This run uses the ASAP7 PDK with modified .lib files. The gates' delay, capacitance and power values were changed, so the results differ from those of the original ASAP7. The other PDK files (.lef, .gds, wire RC) are unchanged.

## src/rtl/program_counter_pkg.sv

```systemverilog
// Shared constants for the program counter: default geometry, reset value and
// the next-value mux select encoding used by every bit cell.
package program_counter_pkg;

  localparam int          PC_WIDTH       = 16;
  localparam int unsigned PC_RESET_VALUE = 0;

  localparam logic [1:0] SEL_RESET = 2'd0;
  localparam logic [1:0] SEL_LOAD  = 2'd1;
  localparam logic [1:0] SEL_INC   = 2'd2;
  localparam logic [1:0] SEL_HOLD  = 2'd3;

  // Reset is tested first so unknown load/inc values cannot leak into the select.
  function automatic logic [1:0] pc_select(input logic reset, input logic load,
                                           input logic inc);
    if (reset)     return SEL_RESET;
    else if (load) return SEL_LOAD;
    else if (inc)  return SEL_INC;
    else           return SEL_HOLD;
  endfunction

endpackage

```

## src/rtl/pc_bit_cell.sv

```systemverilog
// One bit of program-counter storage: a D flip-flop fronted by the 4-way
// next-value mux (reset bit, load bit, incremented bit, current bit).
module pc_bit_cell
  import program_counter_pkg::*;
(
  input  logic       clk,
  input  logic [1:0] sel,
  input  logic       reset_bit,
  input  logic       in_bit,
  input  logic       inc_bit,
  output logic       q
);

  logic d;

  always_comb begin
    d = q;
    case (sel)
      SEL_RESET: d = reset_bit;
      SEL_LOAD:  d = in_bit;
      SEL_INC:   d = inc_bit;
      default:   d = q;
    endcase
  end

  always_ff @(posedge clk) begin
    q <= d;
  end

endmodule

```

## src/rtl/program_counter.sv

```systemverilog
// WIDTH-bit program counter: per-bit storage cells sharing one ripple
// incrementer, plus a registered wrap flag for the all-ones to zero step.
module program_counter
  import program_counter_pkg::*;
#(
  parameter int          WIDTH       = PC_WIDTH,
  parameter int unsigned RESET_VALUE = PC_RESET_VALUE
) (
  input  logic             clk,
  input  logic             reset,
  input  logic [WIDTH-1:0] in,
  input  logic             load,
  input  logic             inc,
  output logic [WIDTH-1:0] out,
  output logic             wrap
);

  localparam logic [WIDTH-1:0] RESET_BITS = WIDTH'(RESET_VALUE);

  logic [1:0]       sel;
  logic [WIDTH-1:0] inc_value;
  logic             carry;

  assign sel = pc_select(reset, load, inc);

  // Ripple incrementer; the final carry is set only when out is all-ones.
  always_comb begin
    carry     = 1'b1;
    inc_value = '0;
    for (int k = 0; k < WIDTH; k++) begin
      inc_value[k] = out[k] ^ carry;
      carry        = out[k] & carry;
    end
  end

  for (genvar i = 0; i < WIDTH; i++) begin : g_bit
    pc_bit_cell u_cell (
      .clk       (clk),
      .sel       (sel),
      .reset_bit (RESET_BITS[i]),
      .in_bit    (in[i]),
      .inc_bit   (inc_value[i]),
      .q         (out[i])
    );
  end

  always_ff @(posedge clk) begin
    if (reset) wrap <= 1'b0;
    else       wrap <= (sel == SEL_INC) && carry;
  end

endmodule

```

## config.mk

```make
export PLATFORM = asap7
export DESIGN_NAME = program_counter
export DESIGN_NICKNAME = d
export VERILOG_FILES = /design/src/rtl/program_counter_pkg.sv /design/src/rtl/pc_bit_cell.sv /design/src/rtl/program_counter.sv
export SDC_FILE = /design/constraint.sdc
export NUM_CORES = 1
export LEC_CHECK = 0
export ABC_CLOCK_PERIOD_IN_PS = 250
export BC_NLDM_LIB_FILES = /design/modified/asap7sc7p5t_AO_RVT_FF_nldm_211120.lib /design/modified/asap7sc7p5t_INVBUF_RVT_FF_nldm_220122.lib /design/modified/asap7sc7p5t_OA_RVT_FF_nldm_211120.lib /design/modified/asap7sc7p5t_SIMPLE_RVT_FF_nldm_211120.lib /design/modified/asap7sc7p5t_SEQ_RVT_FF_nldm_220123.lib
export BUFFER_PORTS_ARGS = -buffer_cell BUFx4_ASAP7_75t_R
export CAP_MARGIN = 20
export CORE_MARGIN = 1.2
export CORE_UTILIZATION = 51
export CORNER = BC
export DETAILED_ROUTE_END_ITERATION = 8
export GPL_TIMING_DRIVEN = 0
export PLACE_DENSITY = 0.79
export SLEW_MARGIN = 20
export SYNTH_ARGS = -nofsm -noshare
export SYNTH_HDL_FRONTEND = slang
export SYNTH_SLANG_ARGS = --single-unit
```

## constraint.sdc

```tcl
# times in ps, capacitances in fF
create_clock -name clk -period 250 [get_ports clk]
set_input_delay 37.5 -clock clk [delete_from_list [all_inputs] [get_ports clk]]
set_output_delay 37.5 -clock clk [all_outputs]
set_load 5 [all_outputs]
```

## asap7_excerpts/config.mk

```make
# From asap7/config.mk (excerpt)
# A value set with ?= is a default, which the design's own settings replace.
export DONT_USE_CELLS          = *x1p*_ASAP7* *xp*_ASAP7*
export DONT_USE_CELLS          += SDF* ICG*
export PLACE_DENSITY ?= 0.60
export MIN_ROUTING_LAYER       ?= M2
export MIN_CLK_ROUTING_LAYER   ?= M4
export MAX_ROUTING_LAYER       ?= M7
```

## asap7_excerpts/tech.lef

```lef
# From asap7/lef/asap7_tech_1x_201209.lef (excerpt)
LAYER M2
  TYPE ROUTING ;
  DIRECTION HORIZONTAL ;
  WIDTH 0.018 ;
  PITCH 0.045 0.036 ;
END M2
LAYER M3
  TYPE ROUTING ;
  DIRECTION VERTICAL ;
  PITCH 0.036 ;
  WIDTH 0.018 ;
END M3
LAYER M4
  TYPE ROUTING ;
  DIRECTION HORIZONTAL ;
  PITCH 0.048 ;
  WIDTH 0.024 ;
END M4
LAYER M5
  TYPE ROUTING ;
  DIRECTION VERTICAL ;
  PITCH 0.048 ;
  WIDTH 0.024 ;
END M5
LAYER M6
  TYPE ROUTING ;
  DIRECTION HORIZONTAL ;
  PITCH 0.064 ;
  WIDTH 0.032 ;
END M6
LAYER M7
  TYPE ROUTING ;
  DIRECTION VERTICAL ;
  PITCH 0.064 ;
  WIDTH 0.032 ;
  TYPE ROUTING ;
  DIRECTION VERTICAL ;
END M7
# From asap7/lef/asap7sc7p5t_28_R_1x_220121a.lef (excerpt)
SITE asap7sc7p5t
  CLASS CORE ;
  SIZE 0.054 BY 0.270 ;
END asap7sc7p5t
```

## asap7_excerpts/setRC.tcl

```tcl
# From asap7/setRC.tcl (excerpt)
# Resistance in kohm and capacitance in fF, per um of wire. Final timing uses extracted values instead.
set_layer_rc -layer M2 -resistance 4.62311E-02 -capacitance 1.84542E-01
set_layer_rc -layer M3 -resistance 3.63251E-02 -capacitance 1.53955E-01
set_layer_rc -layer M4 -resistance 2.03083E-02 -capacitance 1.89434E-01
set_layer_rc -layer M5 -resistance 1.93005E-02 -capacitance 1.71593E-01
set_layer_rc -layer M6 -resistance 1.18619E-02 -capacitance 1.76146E-01
set_layer_rc -layer M7 -resistance 1.25311E-02 -capacitance 1.47030E-01
set_wire_rc -signal -resistance 3.23151E-02 -capacitance 1.73323E-01
set_wire_rc -clock -resistance 5.13971E-02 -capacitance 1.44549E-01
```

## asap7_excerpts/modified/cells.lib

```liberty
/* Modified .lib (not the original ASAP7 values) */
/* Excerpt of the modified library that the flow read. Cells: for some kinds of gate, the type with
   the most total area after synthesis of the first run. Some cells of the worst setup path after
   synthesis of the first run are included. Some of that path's arcs have their delay table, with
   only the index points near the path's slews and loads. Of an arc's conditions, only those that
   set its delay on the path are kept. Further tables are examples, with their first few index
   points only. Units and nominal conditions, the same in each file, are given once. Other cells,
   attributes and tables are omitted. */
/* /design/modified/asap7sc7p5t_AO_RVT_FF_nldm_211120.lib (modified) */
library (asap7sc7p5t_AO_RVT_FF_nldm_211120) {
  delay_model : table_lookup;
  capacitive_load_unit (1,ff);
  leakage_power_unit : "1pW";
  time_unit : "1ps";
  voltage_unit : "1V";
  nom_voltage : 0.77;
  lu_table_template (delay_template_7x7_x1) {
    variable_1 : input_net_transition;
    variable_2 : total_output_net_capacitance;
  }
  cell (AO32x1_ASAP7_75t_R) {
    area : 0.11664;
    leakage_power () {
      value : 102.933;
    }
    pin (Y) {
      direction : output;
      function : "(A1 * A2 * A3) + (B1 * B2)";
      timing () {
        related_pin : "A2";
        timing_sense : positive_unate;
        timing_type : combinational;
        when : "(A1 * A3 * B1 * !B2)";
        cell_fall (delay_template_7x7_x1) {
          index_1 ("5, 10");
          index_2 ("0.72, 1.44");
          values ( \
            "24.8982, 27.8982", \
            "26.3179, 29.322" \
          );
        }
      }
    }
    pin (A1) {
      direction : input;
      capacitance : 0.611526;
    }
    pin (A2) {
      direction : input;
      capacitance : 0.516711;
    }
    pin (A3) {
      direction : input;
      capacitance : 0.569193;
    }
    pin (B1) {
      direction : input;
      capacitance : 0.5345;
    }
    pin (B2) {
      direction : input;
      capacitance : 0.487398;
    }
  }
}
/* /design/modified/asap7sc7p5t_INVBUF_RVT_FF_nldm_220122.lib (modified) */
library (asap7sc7p5t_INVBUF_RVT_FF_nldm_211120) {
  lu_table_template (delay_template_7x7_x1) {
    variable_1 : input_net_transition;
    variable_2 : total_output_net_capacitance;
  }
  power_lut_template (power_template_7x7_x1) {
    variable_1 : input_transition_time;
    variable_2 : total_output_net_capacitance;
  }
  cell (BUFx2_ASAP7_75t_R) {
    area : 0.0729;
    leakage_power () {
      value : 145.254;
    }
    pin (Y) {
      direction : output;
      function : "A";
      internal_power () {
        related_pin : "A";
        rise_power (power_template_7x7_x1) {
          index_1 ("5, 10, 20");
          index_2 ("1.44, 2.88");
          values ( \
            "0.128425, 0.134286", \
            "0.124581, 0.129684", \
            "0.121317, 0.124882" \
          );
        }
      }
    }
    pin (A) {
      direction : input;
      capacitance : 0.588583;
    }
  }
  cell (BUFx3_ASAP7_75t_R) {
    area : 0.08748;
    pin (Y) {
      direction : output;
      function : "A";
      timing () {
        related_pin : "A";
        timing_sense : positive_unate;
        timing_type : combinational;
        cell_fall (delay_template_7x7_x1) {
          index_1 ("10, 20");
          index_2 ("5.76, 11.52");
          values ( \
            "15.0316, 19.0153", \
            "17.5927, 21.587" \
          );
        }
      }
    }
    pin (A) {
      direction : input;
      capacitance : 0.707383;
    }
  }
  cell (INVx1_ASAP7_75t_R) {
    area : 0.04374;
    leakage_power () {
      value : 61.3185;
    }
    pin (Y) {
      direction : output;
      function : "!A";
      timing () {
        related_pin : "A";
        timing_sense : negative_unate;
        timing_type : combinational;
        cell_rise (delay_template_7x7_x1) {
          index_1 ("5, 10");
          index_2 ("0.72, 1.44");
          values ( \
            "4.99362, 6.89237", \
            "6.41468, 8.50924" \
          );
        }
      }
    }
    pin (A) {
      direction : input;
      capacitance : 0.854645;
    }
  }
}
/* /design/modified/asap7sc7p5t_OA_RVT_FF_nldm_211120.lib (modified) */
library (asap7sc7p5t_OA_RVT_FF_nldm_211120) {
  lu_table_template (delay_template_7x7_x1) {
    variable_1 : input_net_transition;
    variable_2 : total_output_net_capacitance;
  }
  cell (OA21x2_ASAP7_75t_R) {
    area : 0.10206;
    leakage_power () {
      value : 131.416;
    }
    pin (Y) {
      direction : output;
      function : "(A1 * B) + (A2 * B)";
      timing () {
        related_pin : "A1";
        timing_sense : positive_unate;
        timing_type : combinational;
        cell_rise (delay_template_7x7_x1) {
          index_1 ("5, 10, 20");
          index_2 ("1.44, 2.88, 5.76");
          values ( \
            "18.3049, 21.2666, 26.3398", \
            "20.0153, 22.9777, 28.0469", \
            "23.2947, 26.2266, 31.2854" \
          );
        }
      }
    }
    pin (A1) {
      direction : input;
      capacitance : 0.51942;
    }
    pin (A2) {
      direction : input;
      capacitance : 0.544732;
    }
    pin (B) {
      direction : input;
      capacitance : 0.53451;
    }
  }
}
/* /design/modified/asap7sc7p5t_SIMPLE_RVT_FF_nldm_211120.lib (modified) */
library (asap7sc7p5t_SIMPLE_RVT_FF_nldm_250407) {
  lu_table_template (delay_template_7x7) {
    variable_1 : input_net_transition;
    variable_2 : total_output_net_capacitance;
  }
  power_lut_template (power_template_7x7) {
    variable_1 : input_transition_time;
    variable_2 : total_output_net_capacitance;
  }
  cell (AND2x2_ASAP7_75t_R) {
    area : 0.08748;
    cell_leakage_power : 136.17;
    leakage_power () {
      value : 136.17;
    }
    pin (Y) {
      direction : output;
      function : "(A * B)";
      timing () {
        related_pin : "A";
        timing_sense : positive_unate;
        timing_type : combinational;
        cell_rise (delay_template_7x7) {
          index_1 ("5, 10, 20");
          index_2 ("1.44, 2.88");
          values ( \
            "13.0472, 15.2813", \
            "13.9181, 16.15", \
            "15.4723, 17.7161" \
          );
        }
      }
    }
    pin (A) {
      direction : input;
      capacitance : 0.639046;
    }
    pin (B) {
      direction : input;
      capacitance : 0.652022;
    }
  }
  cell (NAND2x1_ASAP7_75t_R) {
    area : 0.08748;
    cell_leakage_power : 78.1344;
    leakage_power () {
      value : 78.1344;
    }
    pin (Y) {
      direction : output;
      function : "(!A) + (!B)";
      timing () {
        related_pin : "A";
        timing_sense : negative_unate;
        timing_type : combinational;
        cell_rise (delay_template_7x7) {
          index_1 ("5, 10");
          index_2 ("0.72, 1.44, 2.88");
          values ( \
            "7.67739, 9.65963, 13.5128", \
            "9.30004, 11.2941, 15.1735" \
          );
        }
      }
    }
    pin (A) {
      direction : input;
      capacitance : 1.08977;
    }
    pin (B) {
      direction : input;
      capacitance : 1.09136;
    }
  }
  cell (NOR2x1_ASAP7_75t_R) {
    area : 0.08748;
    cell_leakage_power : 54.5888;
    leakage_power () {
      value : 54.5888;
    }
    pin (Y) {
      direction : output;
      function : "(!A * !B)";
      timing () {
        related_pin : "A";
        timing_sense : negative_unate;
        timing_type : combinational;
        cell_rise (delay_template_7x7) {
          index_1 ("5, 10, 20");
          index_2 ("0.72, 1.44, 2.88");
          values ( \
            "9.19834, 11.7593, 16.7682", \
            "10.8506, 13.4933, 18.5272", \
            "12.9791, 16.13, 21.7235" \
          );
        }
      }
    }
    pin (A) {
      direction : input;
      capacitance : 1.32912;
    }
    pin (B) {
      direction : input;
      capacitance : 1.34711;
    }
  }
  cell (OR3x1_ASAP7_75t_R) {
    area : 0.08748;
    cell_leakage_power : 80.8154;
    leakage_power () {
      value : 80.8154;
    }
    pin (Y) {
      direction : output;
      function : "(A) + (B) + (C)";
      internal_power () {
        related_pin : "C";
        rise_power (power_template_7x7) {
          index_1 ("5, 10, 20");
          index_2 ("0.72, 1.44, 2.88");
          values ( \
            "0.317517, 0.327908, 0.336436", \
            "0.309612, 0.317875, 0.327661", \
            "0.302198, 0.309586, 0.318693" \
          );
        }
      }
    }
    pin (A) {
      direction : input;
      capacitance : 0.634084;
    }
    pin (B) {
      direction : input;
      capacitance : 0.594791;
    }
    pin (C) {
      direction : input;
      capacitance : 0.62688;
    }
  }
  cell (OR5x1_ASAP7_75t_R) {
    area : 0.11664;
    pin (Y) {
      direction : output;
      function : "(A) + (B) + (C) + (D) + (E)";
      timing () {
        related_pin : "E";
        timing_sense : positive_unate;
        timing_type : combinational;
        cell_fall (delay_template_7x7) {
          index_1 ("40, 80");
          index_2 ("0.72, 1.44");
          values ( \
            "37.9848, 41.3285", \
            "41.1456, 44.5937" \
          );
        }
      }
    }
    pin (A) {
      direction : input;
      capacitance : 0.55032;
    }
    pin (B) {
      direction : input;
      capacitance : 0.506804;
    }
    pin (C) {
      direction : input;
      capacitance : 0.50486;
    }
    pin (D) {
      direction : input;
      capacitance : 0.505254;
    }
    pin (E) {
      direction : input;
      capacitance : 0.5448;
    }
  }
  cell (XNOR2x2_ASAP7_75t_R) {
    area : 0.16038;
    cell_leakage_power : 253.159;
    leakage_power () {
      value : 253.159;
    }
    pin (Y) {
      direction : output;
      function : "(A * B) + (!A * !B)";
      timing () {
        related_pin : "A";
        timing_sense : non_unate;
        timing_type : combinational;
        cell_rise (delay_template_7x7) {
          index_1 ("5, 10, 20");
          index_2 ("1.44, 2.88");
          values ( \
            "23.4309, 25.9931", \
            "24.7365, 27.3048", \
            "27.0216, 29.5866" \
          );
        }
      }
    }
    pin (A) {
      direction : input;
      capacitance : 1.30951;
    }
    pin (B) {
      direction : input;
      capacitance : 1.22735;
    }
  }
}
/* /design/modified/asap7sc7p5t_SEQ_RVT_FF_nldm_220123.lib (modified) */
library (asap7sc7p5t_SEQ_RVT_FF_nldm_220123) {
  lu_table_template (delay_template_7x7) {
    variable_1 : input_net_transition;
    variable_2 : total_output_net_capacitance;
  }
  power_lut_template (passive_power_template_7x1) {
    variable_1 : input_transition_time;
  }
  cell (DFFHQNx1_ASAP7_75t_R) {
    area : 0.2916;
    leakage_power () {
      value : 167.275;
    }
    pin (QN) {
      direction : output;
      function : "IQN";
      timing () {
        related_pin : "CLK";
        timing_sense : non_unate;
        timing_type : rising_edge;
        cell_fall (delay_template_7x7) {
          index_1 ("5, 10");
          index_2 ("1.44, 2.88, 5.76");
          values ( \
            "41.1574, 47.8003, 57.9893", \
            "42.9147, 49.5592, 59.7471" \
          );
        }
      }
    }
    pin (CLK) {
      direction : input;
      capacitance : 0.579431;
      internal_power () {
        when : "(!D * !QN)";
        fall_power (passive_power_template_7x1) {
          index_1 ("5, 10");
          values ( \
            "0.547454, 0.543034" \
          );
        }
      }
    }
    pin (D) {
      direction : input;
      capacitance : 0.689698;
    }
    ff (IQN,IQNN) {
      clocked_on : "CLK";
      next_state : "!D";
    }
  }
}
```

Results with the modified .lib:
# Yosys cells after proc, flatten, opt, wreduce, memory -nomap -nowiden

Index checks and enable logic that the tools add are counted.

Register bits: 17
Bits of input ports: 20
Output and inout bits: 17

Equal/unequal tests: 2
Mux-type cells: 19
Bitwise gates (word level): 31
Reduce and logical (&&, ||, !) cells: 3

Operators with widths:

| operator                                       | number |
|---|---|
| case mux 1 bit (3 select lines)                | 16 |
| bitwise AND 1 bit                              | 15 |
| bitwise XOR 1 bit                              | 15 |
| two-way mux 2 bit                              | 2 |
| nonzero test 3 bit                             | 1 |
| == test 2 x 1 -> 1 bit (second input constant) | 1 |
| == test 2 bit (second input constant)          | 1 |
| logical NOT 2 bit                              | 1 |
| logical AND 1 bit                              | 1 |
| two-way mux 1 bit                              | 1 |
| NOT 1 bit                                      | 1 |

# Depth between registers and ports, before layout

Gate-level depths: netlist of the first run.

Word-level depth: 16
Gate-level depth with buffers: 6

# Cells and area by module

From an unflattened synthesis of the first run, not the netlist that was laid out.

Cell total of the unflattened synthesis: 187
Area total of the unflattened synthesis: 19.931 sq um

Modules (own cells, without submodules):

| module          | times used | cells an instance | area an instance (sq um) | sequential area each (sq um) |
|---|---|---|---|---|
| pc_bit_cell     | 16         | 9                 | 0.919                    | 0.292 |
| program_counter | 1          | 43                | 5.234                    | 0.292 |

# Worst setup path before layout of the first run

OpenSTA, ideal clock, no wires.

Path kind: reg2reg
From: reg g_bit[0].u_cell.q
To: reg g_bit[14].u_cell.q
Arrival time: 200.6 ps
Data required time: 237.2 ps
Setup slack: 36.6 ps
Cell stages (with the launch flop): 6
Buffers on the path: 1
Path through: DFFHQNx1 OR5x1 BUFx3 OR5x1 OR3x1 AO32x1

Word-level cells in the longest chain between the ends: 15

RTL lines:

| what                             | line                  | text |
|---|---|---|
| start, declared                  | pc_bit_cell.sv:11     | `output logic q` |
| start signal, assigned           | pc_bit_cell.sv:27     | `q <= d;` |
| bitwise AND 1 bit (13 in series) | program_counter.sv:32 | `carry = out[k] & carry;` |
| bitwise XOR 1 bit                | program_counter.sv:31 | `inc_value[k] = out[k] ^ carry;` |
| case mux 1 bit (3 select lines)  | pc_bit_cell.sv:18     | `case (sel)` |
| end signal, assigned             | pc_bit_cell.sv:27     |  |
| end, declared                    | pc_bit_cell.sv:11     |  |

No other way between the ends.
A chain may end at the register's enable or synchronous reset.

# Final worst setup path of the first run

Same ends and word-level chain as after synthesis.

# Use of the excerpt's cells after synthesis of the first run

Instances and area:

| library cell     | number | area of all instances (sq um) |
|---|---|---|
| DFFHQNx1         | 17     | 4.957 |
| BUFx2            | 21     | 1.531 |
| OR3x1            | 13     | 1.137 |
| INVx1            | 24     | 1.050 |
| OA21x2           | 7      | 0.714 |
| AND2x2           | 8      | 0.700 |
| NOR2x1           | 8      | 0.700 |
| AO32x1           | 5      | 0.583 |
| NAND2x1          | 5      | 0.437 |
| OR5x1            | 2      | 0.233 |
| XNOR2x2          | 1      | 0.160 |
| BUFx3            | 1      | 0.087 |
| other types (16) | 45     | 4.884 |
| all cells        | 157    | 17.175 |

# Slew, load and delay along the worst setup path after synthesis of the first run

OpenSTA, ideal clock, no wires.

Path kind: reg2reg
Launch clock arrival: 0.0 ps

Arcs:

| library cell | pins    | edges      | input transition (ps) | fanout | output load (fF) | arc delay (ps) | output arrival (ps) |
|---|---|---|---|---|---|---|---|
| DFFHQNx1     | CLK->QN | rise->fall | 0.0                   | 6      | 5.27             | 54.5           | 54.5 |
| OR5x1        | E->Y    | fall->fall | 41.3                  | 1      | 0.71             | 38.0           | 92.5 |
| BUFx3        | A->Y    | fall->fall | 12.2                  | 9      | 5.77             | 15.6           | 108.1 |
| OR5x1        | C->Y    | fall->fall | 10.7                  | 4      | 3.53             | 43.1           | 151.2 |
| OR3x1        | C->Y    | fall->fall | 27.0                  | 1      | 0.51             | 23.6           | 174.8 |
| AO32x1       | A2->Y   | fall->fall | 8.5                   | 1      | 0.69             | 25.7           | 200.6 |

Arrival time: 200.6 ps
Data required time: 237.2 ps
Setup slack: 36.6 ps

Results with the modified .lib:
==> results.ini, run 1 <==
[outcome]
outcome = completed

[floorplan]
die_w_um = 8.203
initial_core_util = 0.5556
die_area_um2 = 67.29
die_h_um = 8.203
io_pins = 37
coreArea_um2 = 30.91
num_rows = 20

[place]
dpl_cell_area_um2 = 21.71
gp_congestion = 0.4686
port_buffers = 33
dp.cells = 230
dp_hpwl_um = 299

[yosys]
synth_top_area_frac = 0.2886
syn_area_per_cell_um2 = 0.1094
yosysMostFrequentCell = INVx1
ys_warn_count = 1
synth_nets = 177
ys_ff_latch = 17
ys_seq_area_frac = 0.2886
syn_inst = 157
synth_ff_type = DFFHQNx1
ys_types = 28
synth_area_leaders = DFFHQNx1, BUFx2, OR3x1
ys_async_sr_fraction = 0
synth_common_cells = INVx1, BUFx2, DFFHQNx1, OR3x1
syn-cell-area_um2 = 17.18
synth_top_area_cell = DFFHQNx1

[route]
via_per_inst = 6.372
routed-via-count = 1491
ant_nets = 0
dr.max_layer_used = M5
wirelength_um = 376
drc = 0
firstDrtPassIters = 4
route.m3.wl_um = 161
dr_wl_m4_um = 37
wl_m2_um = 151
wire_per_inst_um = 1.607
drt_iter0_drc = 23

[sta]
setup_viol = 0
slew_headroom = 0.7684
fmax_mhz = 4644
finalHoldViolations = 0
clock_skew_ps = 2.356
report.final.slew_viol_count = 0
final.setup.tns_ps = 0
rsz0062_at_grt = no
finalCritPeriodShare = 0.8614
tightest_slew_ps = 74.12
fin_crit_ps = 215.3
worst_hold_slack_ps = 20.38

[worst_hold_path]
holdPathStages = 2
hold_class = primary input to flop

[clocking]
cts_tree = done
cts_sinks = 17
cts_setup_buffers = 0
htreeDepth = 1
ctsResizeCount = 0
clk_pin_slew_worst_paths_ps = 21
cts-root-buf = BUFx2
clkLatencyLatePin_ps = 29
cts.path.max_buffers = 2
hold_buffers = 0
cts_inserted_buffers = 3

[power]
power.density_nw_per_um2 = 8894
peakVddDrop_uv = 6190
p_leak_nw = 18.72

[worst_setup_path]
crit_top_cell = OR5x1
critPathLaunchType = flop
critical_path_class = flop to flop
cp_data_required_time_ps = 279
cp_top_family = simple AND/OR/NAND/NOR gates
reg2reg_depth = 5
arrival_ps = 244
crit_chain = OR5x1 -> BUFx3 -> OR5x1 -> OR3x1 -> AO32x1
crit_cells = 5
critical_path_buf_inv_count = 1
slowest_stage = DFFHQNx1
critPathCaptureType = flop
max_stage_delay_ps = 63
path_max_fanout = 9

[layout]
stdcell_count = 234
nets = 215
diodes = 0
postLayoutCellArea_um2 = 21.99
area_growth_pct = 28.02
drive_above_1_share = 0.4588

[grt]
grt_pass1_wl_um = 641
grt-ovfl-total = 0
track_usage = 0.07158
grt_pass1_vias = 1470
grt_max_degree = 11

[job]
maxCapViolCount = 0

==> metal layers <==
layer / vias to the layer above / track usage
M5: 0 / 0.03662
M4: 22 / 0.02071
M1: 608 / -
M7: - / 0
M3: 112 / 0.1258
M2: 749 / 0.1702
M6: 0 / 0
==> worst paths after layout <==
check	start	end	slack (ps)
max	g_bit[0].u_cell.q	g_bit[14].u_cell.q	35
min reg2reg	g_bit[12].u_cell.q	g_bit[12].u_cell.q	50
min	reset	g_bit[5].u_cell.q	20
max reg2reg	g_bit[0].u_cell.q	g_bit[14].u_cell.q	35
==> registers in the layout, indices dropped and copies added, names as in the netlist <==
signal,count
wrap,1
g_bit.u_cell.q,16
==> cells by family (layout without fill, tap and decap cells) <==
family,after synthesis,in the layout,synth area share
and+or+nand+nor,61,61,0.3328
xor gates and xnor gates,1,1,0.009338
DFF,17,17,0.2886
buffers and inverters,46,83,0.1553
AOI/OAI and AO/OA,32,32,0.2139
==> report_power, final <==
part | internal (mW) | total [mW] | switching [mW]
sequential | 0.0810 | 0.0890 | 0.00796
clock | 0.0104 | 0.0492 | 0.0388
combinational | 0.0248 | 0.0573 | 0.0326
total | 0.116 | 0.196 | 0.0794
==> layout by cell type, fill, tap and decap left out, types with 3 or more instances in the layout <==
| cell type | n |
|---|---|
| BUFx4 | 33 |
| INVx1 | 24 |
| BUFx2 | 24 |
| DFFHQNx1 | 17 |
| OR3x1 | 13 |
| NOR2x1 | 8 |
| AND2x2 | 8 |
| OA21x2 | 7 |
| OR2x2 | 6 |
| OR4x1 | 6 |
| AO21x1 | 6 |
| NAND2x1 | 5 |
| AO32x1 | 5 |
| AND3x1 | 4 |
| OA211x2 | 3 |
| OR4x2 | 3 |
| AOI21x1 | 3 |
| AND4x1 | 3 |
==> cell type report <==
class | instances | area [um^2]
Buffer | 22 | 1.618
Clock buffer | 3 | 0.2187
Clock inverter | 1 | 0.05832
Fill cell | 197 | 8.923
Inverter | 24 | 1.050
Multi-Input combinational cell | 94 | 9.550
Sequential cell | 17 | 4.957
Tap cell | 40 | 1.166
Timing Repair Buffer | 33 | 3.368
==> per-stage QoR <==
stage               setup WS [ps]    util  power, mW
floorplan                   36.61       -     0.1328
global placement            30.12  0.7024     0.1485
detailed placement          28.08  0.7024     0.1493
CTS                         34.54  0.7113     0.1960
global route                29.07  0.7113     0.2022
finish                      34.66  0.7113     0.1955
Power figures use the tool's default switching activity.
==> inputs of run 2 (changes only) <==
--- a/config.mk
+++ b/config.mk
@@ -12,6 +12,7 @@
 export CORE_MARGIN = 1.2
 export CORE_UTILIZATION = 51
 export CORNER = BC
+export CTS_BUF_LIST = BUFx4_ASAP7_75t_R
 export DETAILED_ROUTE_END_ITERATION = 8
 export GPL_TIMING_DRIVEN = 0
 export PLACE_DENSITY = 0.79
Results with the modified .lib:
==> run 2 against run 1 <==
Via count grew 0.27%; final cell count stayed put; largest cell class unchanged; sequential share of layout area decreased by 0.089 points; register-to-register slack is essentially flat; critical endpoint unchanged; critical path depth unchanged.
==> results.ini, run 2 (synthesized netlist as in run 1, its figures left out) <==
[outcome]
outcome = completed

[sta]
finalHoldViolations = 0
finalCritPeriodShare = 0.8598
final.setup.tns_ps = 0
fin_crit_ps = 214.9
fmax_mhz = 4652
slew_headroom = 0.7684
tightest_slew_ps = 74.10
setup_viol = 0
rsz0062_at_grt = no
worst_hold_slack_ps = 18.93
clock_skew_ps = 1.414
report.final.slew_viol_count = 0

[power]
power_frac_clock = 0.274
p_sw_mw = 0.07846
seqPwrFrac = 0.443
peakVddDrop_uv = 5971
combPwrFrac = 0.283
p_int_mw = 0.1239
p_leak_nw = 18.88
power.density_nw_per_um2 = 9166
switching_share = 0.3878

[clocking]
cts.path.max_buffers = 2
cts_tree = done
cts-root-buf = BUFx4
cts_inserted_buffers = 3
clk_pin_slew_worst_paths_ps = 14
ctsResizeCount = 0
hold_buffers = 0
htreeDepth = 1
cts_setup_buffers = 0
clkLatencyLatePin_ps = 32
cts_sinks = 17

[floorplan]
coreArea_um2 = 30.91
die_area_um2 = 67.29
die_h_um = 8.203
num_rows = 20
initial_core_util = 0.5556
die_w_um = 8.203
io_pins = 37

[grt]
track_usage = 0.07169
grt_util_m2 = 0.1697
use_m3 = 0.1254
grt_max_degree = 11
use_m4 = 0.02071
busiest_layer = M2
grt_pass1_wl_um = 640
grt-ovfl-total = 0
grt_pass1_vias = 1468

[worst_setup_path]
critPathCaptureType = flop
r2r_end = g_bit[14].u_cell.q
max_stage_delay_ps = 61
arrival_ps = 245
r2r_slack_ps = 35
rr_startpoint = g_bit[0].u_cell.q
critical_path_class = flop to flop
critPathLaunchType = flop
slowest_stage = DFFHQNx1
reg2reg_depth = 5
crit_top_cell = OR5x1
critical_path_buf_inv_count = 1
cp_data_required_time_ps = 281
crit_chain = OR5x1 -> BUFx3 -> OR5x1 -> OR3x1 -> AO32x1
path_max_fanout = 9
cp_top_family = simple AND/OR/NAND/NOR gates

[route]
wirelength_um = 373
routed-via-count = 1495
ant_nets = 0
drt_iter0_drc = 31
via_per_inst = 6.389
wire_per_inst_um = 1.594
drc = 0
firstDrtPassIters = 2

[layout]
largest_registers = g_bit.u_cell.q (16), wrap (1)
nets = 215
final_common_cell = BUFx4
area_growth_pct = 28.52
stdcell_count = 234
final_util = 0.7142
postLayoutCellArea_um2 = 22.07
largest_register = g_bit.u_cell.q
drive_above_1_share = 0.4588
final_cell_mix = BUFx4, INVx1, BUFx2
largest_reg_flops = 16
diodes = 0

[place]
port_buffers = 33
dp_hpwl_um = 299
dpl_cell_area_um2 = 21.71
dp.cells = 230
gp_congestion = 0.4686

[worst_hold_path]
hp-start = reset
holdPathStages = 2
hold_end = g_bit[5].u_cell.q
hold_class = primary input to flop

[job]
maxCapViolCount = 0

-- run 2: cell count changes in the layout (fill, tap and decap cells not counted) --
cell   change
BUFx2      -3
BUFx4      +3
-- run 2: cell type report --
type / count / area (um^2)
Tap cell: 40 / 1.166
Inverter: 24 / 1.050
Clock inverter: 1 / 0.05832
Multi-Input combinational cell: 94 / 9.550
Buffer: 22 / 1.618
Clock buffer: 3 / 0.3062
Timing Repair Buffer: 33 / 3.368
Sequential cell: 17 / 4.957
Fill cell: 199 / 8.835
-- run 2: routing by layer --
| layer | wire (um) | part of all wire |
|---|---|---|
| M7 | 0 | 0 |
| M4 | 37 | 0.099 |
| M6 | 0 | 0 |
| M2 | 152 | 0.41 |
| M3 | 158 | 0.42 |
| M5 | 25 | 0.067 |
-- run 2: power by group through the flow --
stage | Sequential (mW) | Combinational (mW) | Clock (mW)
CTS | 0.0895 | 0.0576 | 0.0566
global route | 0.0901 | 0.0603 | 0.0593
global placement | 0.0918 | 0.0568 | 0
detailed placement | 0.0919 | 0.0574 | 0
floorplan | 0.0909 | 0.0419 | 0
finish | 0.0896 | 0.0573 | 0.0554
-- run 2: how the worst max path moves through the flow --
stage / slack, ps / from / end / cells past startpoint
5_1_grt: 29 / g_bit[0].u_cell.q / g_bit[14].u_cell.q / 5
2_1_floorplan: 37 / g_bit[0].u_cell.q / g_bit[14].u_cell.q / 5
6_report: 35 / g_bit[0].u_cell.q / g_bit[14].u_cell.q / 5
3_5_place_dp: 28 / g_bit[0].u_cell.q / g_bit[14].u_cell.q / 5
4_1_cts: 35 / g_bit[0].u_cell.q / g_bit[14].u_cell.q / 5
3_3_place_gp: 30 / g_bit[0].u_cell.q / g_bit[14].u_cell.q / 5
-- run 2: through the flow --
stage | worst slack (ps) | power [mW]
detailed placement | 28.08 | 0.1493
finish | 35.05 | 0.2023
global placement | 30.12 | 0.1485
floorplan | 36.61 | 0.1328
CTS | 35.22 | 0.2037
global route | 29.42 | 0.2096
-- run 2: worst register-to-register path: stages (launching register included) --
cell      delay (ps)
DFFHQNx1          61
OR5x1             39
BUFx3             16
OR5x1             46
OR3x1             25
AO32x1            27
